[config.mk]
export PLATFORM = ihp-sg13g2
export DESIGN_NAME = rpc2_ctrl_fifo_wr_ctrl_flat
export DESIGN_NICKNAME = d
export VERILOG_FILES = /design/src/rtl/rpc2_ctrl_fifo_wr_ctrl_if.sv /design/src/rtl/rpc2_ctrl_fifo_wr_ctrl.sv /design/src/flat_wrapper.sv
export SDC_FILE = /design/constraint.sdc
export NUM_CORES = 1
export LEC_CHECK = 0
export BUFFER_PORTS_ARGS = -buffer_cell sg13g2_buf_2
export CORE_ASPECT_RATIO = 0.8
export CORE_MARGIN = 22
export CORE_UTILIZATION = 54
export CTS_CLUSTER_SIZE = 8
export DETAILED_ROUTE_END_ITERATION = 10
export PLACE_DENSITY = 0.84
export SYNTH_ARGS = -nofsm -noshare
export SYNTH_HDL_FRONTEND = slang
export SYNTH_SLANG_ARGS = --single-unit
export TNS_END_PERCENT = 20
[constraint.sdc]
create_clock -name clk -period 2.19 [get_ports clk]
set_input_delay 0.3285 -clock clk [delete_from_list [all_inputs] [get_ports clk]]
set_output_delay 0.3285 -clock clk [all_outputs]
set_load 0.01 [all_outputs]
[src/rtl/rpc2_ctrl_fifo_wr_ctrl_if.sv]
// rtl/rpc2_ctrl_fifo_wr_ctrl_if.sv - push/flag signal bundle of the async FIFO write controller
interface rpc2_ctrl_fifo_wr_ctrl_if #(
  parameter int ADDR_WIDTH = 8
);
  logic                  wr_req;
  logic                  wr_ready;
  logic                  wr_en;
  logic [ADDR_WIDTH-1:0] wr_addr;
  logic [ADDR_WIDTH:0]   wr_gray_ptr;
  logic [ADDR_WIDTH:0]   rd_gray_ptr;
  logic                  full;
  logic                  almost_full;
  logic [ADDR_WIDTH:0]   free_cnt;
  logic                  overflow;
  logic                  ovf_clr;

  modport slave (
    input  wr_req, rd_gray_ptr, ovf_clr,
    output wr_ready, wr_en, wr_addr, wr_gray_ptr, full, almost_full, free_cnt, overflow
  );

  modport master (
    output wr_req, rd_gray_ptr, ovf_clr,
    input  wr_ready, wr_en, wr_addr, wr_gray_ptr, full, almost_full, free_cnt, overflow
  );
endinterface

[src/rtl/rpc2_ctrl_fifo_wr_ctrl.sv]
// rtl/rpc2_ctrl_fifo_wr_ctrl.sv - write-side pointer and flag controller for async FIFOs
module rpc2_ctrl_fifo_wr_ctrl #(
  parameter int ADDR_WIDTH   = 8,
  parameter int AFULL_THRESH = 4,
  parameter int SYNC_STAGES  = 2
) (
  input  logic                        clk,
  input  logic                        rst_n,
  rpc2_ctrl_fifo_wr_ctrl_if.slave     bus
);

  localparam int PW    = ADDR_WIDTH + 1;
  localparam int DEPTH = 1 << ADDR_WIDTH;
  localparam logic [PW-1:0] DEPTH_V   = PW'(DEPTH);
  // Full when write pointer equals read pointer with its two top Gray bits inverted
  localparam logic [PW-1:0] FULL_MASK = PW'(3) << (PW - 2);
  localparam logic          AFULL_RST = (DEPTH <= AFULL_THRESH);

  logic [PW-1:0] wr_bin_q;
  logic [PW-1:0] wr_gray_q;
  logic [PW-1:0] sync_q [SYNC_STAGES];
  logic          full_q;
  logic          afull_q;
  logic [PW-1:0] free_q;
  logic          ovf_q;

  logic          push;
  logic [PW-1:0] next_bin;
  logic [PW-1:0] next_gray;
  logic [PW-1:0] rq_gray;
  logic [PW-1:0] rq_bin;
  logic [PW-1:0] used_nxt;
  logic [PW-1:0] free_nxt;
  logic          full_nxt;
  logic          afull_nxt;

  assign push      = bus.wr_req & ~full_q;
  assign next_bin  = wr_bin_q + PW'(push);
  assign next_gray = next_bin ^ (next_bin >> 1);
  assign rq_gray   = sync_q[SYNC_STAGES-1];

  always_comb begin
    rq_bin = '0;
    for (int i = 0; i < PW; i++) begin
      rq_bin[i] = ^(rq_gray >> i);
    end
  end

  // Modular subtraction keeps occupancy correct across pointer wrap
  assign used_nxt  = next_bin - rq_bin;
  assign free_nxt  = DEPTH_V - used_nxt;
  assign full_nxt  = (next_gray == (rq_gray ^ FULL_MASK));
  assign afull_nxt = (32'(free_nxt) <= 32'(AFULL_THRESH));

  always_ff @(posedge clk or negedge rst_n) begin
    if (!rst_n) begin
      for (int i = 0; i < SYNC_STAGES; i++) begin
        sync_q[i] <= '0;
      end
    end else begin
      sync_q[0] <= bus.rd_gray_ptr;
      for (int i = 1; i < SYNC_STAGES; i++) begin
        sync_q[i] <= sync_q[i-1];
      end
    end
  end

  always_ff @(posedge clk or negedge rst_n) begin
    if (!rst_n) begin
      wr_bin_q  <= '0;
      wr_gray_q <= '0;
      full_q    <= 1'b0;
      afull_q   <= AFULL_RST;
      free_q    <= DEPTH_V;
      ovf_q     <= 1'b0;
    end else begin
      wr_bin_q  <= next_bin;
      wr_gray_q <= next_gray;
      full_q    <= full_nxt;
      afull_q   <= afull_nxt;
      free_q    <= free_nxt;
      // A rejected request in the same cycle as a clear keeps the flag set
      if (bus.wr_req && full_q) begin
        ovf_q <= 1'b1;
      end else if (bus.ovf_clr) begin
        ovf_q <= 1'b0;
      end
    end
  end

  assign bus.wr_ready    = ~full_q;
  assign bus.wr_en       = push;
  assign bus.wr_addr     = wr_bin_q[ADDR_WIDTH-1:0];
  assign bus.wr_gray_ptr = wr_gray_q;
  assign bus.full        = full_q;
  assign bus.almost_full = afull_q;
  assign bus.free_cnt    = free_q;
  assign bus.overflow    = ovf_q;

endmodule

[src/flat_wrapper.sv]
// flat-port wrapper written by rule: the top's interface ports become plain ports
module rpc2_ctrl_fifo_wr_ctrl_flat 
#(
  parameter int ADDR_WIDTH   = 8,
  parameter int AFULL_THRESH = 4,
  parameter int SYNC_STAGES  = 2
)
  (clk, rst_n, bus_wr_req, bus_rd_gray_ptr, bus_ovf_clr, bus_wr_ready, bus_wr_en, bus_wr_addr, bus_wr_gray_ptr, bus_full, bus_almost_full, bus_free_cnt, bus_overflow);
  rpc2_ctrl_fifo_wr_ctrl_if #(.ADDR_WIDTH(ADDR_WIDTH)) bus_i ();
  input  logic clk;
  input  logic rst_n;
  input wire logic [$bits(bus_i.wr_req)-1:0] bus_wr_req;
  input wire logic [$bits(bus_i.rd_gray_ptr)-1:0] bus_rd_gray_ptr;
  input wire logic [$bits(bus_i.ovf_clr)-1:0] bus_ovf_clr;
  output wire logic [$bits(bus_i.wr_ready)-1:0] bus_wr_ready;
  output wire logic [$bits(bus_i.wr_en)-1:0] bus_wr_en;
  output wire logic [$bits(bus_i.wr_addr)-1:0] bus_wr_addr;
  output wire logic [$bits(bus_i.wr_gray_ptr)-1:0] bus_wr_gray_ptr;
  output wire logic [$bits(bus_i.full)-1:0] bus_full;
  output wire logic [$bits(bus_i.almost_full)-1:0] bus_almost_full;
  output wire logic [$bits(bus_i.free_cnt)-1:0] bus_free_cnt;
  output wire logic [$bits(bus_i.overflow)-1:0] bus_overflow;
  assign bus_i.wr_req = bus_wr_req;
  assign bus_i.rd_gray_ptr = bus_rd_gray_ptr;
  assign bus_i.ovf_clr = bus_ovf_clr;
  assign bus_wr_ready = bus_i.wr_ready;
  assign bus_wr_en = bus_i.wr_en;
  assign bus_wr_addr = bus_i.wr_addr;
  assign bus_wr_gray_ptr = bus_i.wr_gray_ptr;
  assign bus_full = bus_i.full;
  assign bus_almost_full = bus_i.almost_full;
  assign bus_free_cnt = bus_i.free_cnt;
  assign bus_overflow = bus_i.overflow;
  rpc2_ctrl_fifo_wr_ctrl #(.ADDR_WIDTH(ADDR_WIDTH), .AFULL_THRESH(AFULL_THRESH), .SYNC_STAGES(SYNC_STAGES)) u_core (.clk(clk), .rst_n(rst_n), .bus(bus_i));
endmodule
==> results.sh <==
export IMPL_start_kind="flop"
export IMPL_crit_path_end_kind="flop"
export IMPL_crit_type="reg2reg"
export IMPL_drive_gt1_frac=0.1695
export IMPL_numPortBuffers=43
export IMPL_hold_start="bus_rd_gray_ptr[0]"
export IMPL_grt_overflow_total=0
export IMPL_fin_cells=537
export IMPL_drt_wl_total_um=12840
export IMPL_cts_root_buf="buf_4"
export IMPL_cts_sinks=47
export IMPL_period_share=0.9775
export IMPL_fin_skew_ns=0.01517
export IMPL_grt_pass1_vias=3280
export IMPL_nets=551
export IMPL_clk_path_buf_depth=2
export IMPL_syn_inst=425
export IMPL_fp_row_count=25
export IMPL_synth_distinct_cells=34
export IMPL_routed_wl_metal4_um=564
export IMPL_place_area_um2=6866
export IMPL_yosysSeqAreaShare=0.3614
export IMPL_ios=44
export IMPL_tightestPinTransition_ns=0.2792
export IMPL_ys_ff_latch=47
export IMPL_status="complete, no violations"
export IMPL_p_leak_nw=299.9
export IMPL_grt_pass1_wl_um=19860
export IMPL_hp_class="in2reg"
export IMPL_dieWidth_um=165.5
export IMPL_switching_share=0.3700
export IMPL_clkPwrFrac=0.082
export IMPL_drv_fanout=0
export IMPL_grt_total_usage=0.07359
export IMPL_core_um2=11430
export IMPL_max_freq_mhz=467.1
export IMPL_drc_errors=0
export IMPL_hold_buffers=0
export IMPL_yosysMostFrequentCell="dfrbpq_1"
export IMPL_power_density_nw_per_um2=585.4
export IMPL_worstPathMaxFanout=6
export IMPL_synth_warnings=1
export IMPL_slew_headroom=0.8886
export IMPL_pwr_share_seq=0.383
export IMPL_layout_min_cycle_time_ns=2.141
export IMPL_start_util=0.5575
export IMPL_place_hpwl_um=9825
export IMPL_cts_tree="built"
export IMPL_drt_iter0_markers=285
export IMPL_postSynthNetCount=438
export IMPL_yosys_top_cells_count="dfrbpq_1, xnor2_1, nor2_1"
export IMPL_cp_required_ns=2.32
export IMPL_p_int_mw=2.690
export IMPL_syn_avg_cell_area_um2=14.99
export IMPL_r2r_start="u_core.rq_gray[8]"
export IMPL_rsz0062_at_grt="true"
export IMPL_antennaDiodeCount=0
export IMPL_crit_path_start="u_core.rq_gray[8]"
export IMPL_cts_buffers=9
export IMPL_area_growth_pct=14.49
export IMPL_synthFlopType="dfrbpq_1"
export IMPL_die_y_um=141.2
export IMPL_synth_area_leaders="dfrbpq_1, xnor2_1, o21ai_1"
export IMPL_wire_per_inst_um=23.91
export IMPL_yosysTopAreaCell="dfrbpq_1"
export IMPL_n_tap_cell=0
export IMPL_via_count=3510
export IMPL_ir_drop_uv=8160
export IMPL_drt_metal2_wl_um=6572
export IMPL_fill_cells=587
export IMPL_report_final_slew_viol_count=0
export IMPL_first_pass_iters=4
export IMPL_p_switching_mw=1.580
export IMPL_netlist_area_leader_share=0.3614
export IMPL_grt_start_max_net_pins=9
export IMPL_antenna_found_initial=0
export IMPL_design_area_um2=7296
export IMPL_maxCapViolCount=0
export IMPL_critPathArrivalTime_ns=2.27
export IMPL_path_clk_slew_ns=0.06
export IMPL_metal3WireLength_um=5661
export IMPL_hold_violations=0
export IMPL_insertion_delay_ns=0.24
export IMPL_place_gp_congestion=0.4951
export IMPL_routed_via_density=6.536
export IMPL_ant_nets=0
export IMPL_cts_htree_levels=3
export IMPL_comb_power_share=0.535
export IMPL_setup_violations=0
export IMPL_synthesis_area_um2=6372
export IMPL_die_area_um2=23350
export IMPL_place_inst=504
sequential cells by signal, summed over array words and instances, names as in the netlist:
register,flops
u_core.wr_bin_q,9
u_core.rq_gray,9
u_core.bus.wr_gray_ptr,8
u_core.bus.overflow,1
u_core.bus.free_cnt,9
u_core.bus.almost_full,1
u_core.sync_q,9
u_core.bus.full,1
through the flow:
stage | worst slack [ns] | hold WS, ns | total power, mW | TNS, ns | util
after global routing | -0.09515 | 0.1411 | 4.566 | -0.1490 | 0.6383
final | 0.04917 | 0.1756 | 4.271 | 0 | 0.6383
after floorplan | 0.04212 | 0.1836 | 3.198 | 0 | -
after global placement | 0.04621 | 0.1840 | 3.693 | 0 | 0.6006
after detailed placement | -0.07744 | 0.1842 | 3.762 | -0.1034 | 0.6006
after CTS | 0.005238 | 0.1621 | 4.125 | 0 | 0.6133
layer usage:
metal   track usage  share of wire  vias to the layer above
Metal3       0.1186           0.44                      138
Metal2       0.1828           0.51                     1614
Metal5            0         0.0032                        -
Metal4            0          0.044                        6
Metal1            -              -                     1752
final timing paths:
check / endpoint / slack (ns) / cells past startpoint
max in group asynchronous: u_core.bus.wr_gray_ptr[2] / 1.36 / 3
max: u_core.bus.almost_full / 0.05 / 15
max reg2reg: u_core.bus.almost_full / 0.05 / 15
min: u_core.sync_q[9] / 0.18 / 1
min reg2reg: u_core.rq_gray[8] / 0.19 / 0
min in group asynchronous: u_core.sync_q[16] / 0.30 / 1
logic make-up (layout without fill, tap and decap cells):
family                    Yosys count  count (layout)  synth area share
muxes                              13              13           0.04955
and+or+nand+nor                   182             182            0.2699
buffers and inverters              60             172           0.08913
AOI/OAI and AO/OA                  72              72            0.1138
DFF                                47              47            0.3614
xor gates and xnor gates           51              51            0.1162
cell usage in the layout, fill, tap and decap left out, types with 6 or more instances in the layout:
cell type  Yosys  routed
mux2_1         9       9
xor2_1         9       9
o21ai_1       31      31
nor4_2         3       6
and2_1        11      11
a221oi_1       8       8
nor2_1        32      31
xnor2_1       42      42
nand4_1       21      21
buf_2          4      57
a22oi_1       10      10
inv_1         20      21
and4_1         8       8
a21oi_1       20      18
nand3_1       26      26
buf_4          8      12
buf_1         21      80
nand2_1       25      24
nor3_1        17      13
nand2b_1      15      14
dfrbpq_1      47      44
critical path, stage by stage, from the launching register on:
cell	delay, ns
dfrbpq_1	0.20
buf_2	0.11
xor2_1	0.12
buf_1	0.10
xnor2_1	0.13
xnor2_1	0.19
nand4_1	0.17
buf_4	0.13
and3_1	0.08
a22oi_1	0.07
nand4_1	0.16
buf_2	0.14
nand4_1	0.06
nand4_1	0.11
nand3_1	0.10
mux2_1	0.17
power by group through the flow:
stage	combinational, mW	sequential, mW	clock [mW]
detailed placement	2.12	1.64	0
finish	2.28	1.64	0.352
floorplan	1.56	1.64	0
global placement	2.05	1.64	0
global route	2.52	1.65	0.392
CTS	2.13	1.63	0.364
timing repair:
item,CTS,global route
setup buffers,1,23
gates resized for setup,1,24
pin swaps,2,33
gates cloned,0,0
endpoints found under the setup margin,2,3
cell type report:
class	count	area (µm²)	area share
clock buffer	9	130.6	0.01791
clock inverter	1	5.443	0.0007461
inverter	22	123.4	0.01691
multi-input combinational	318	3587	0.4917
sequential	47	2308	0.3163
timing repair buffer	140	1141	0.1564
No activity file was read; power rests on OpenSTA's default activity.
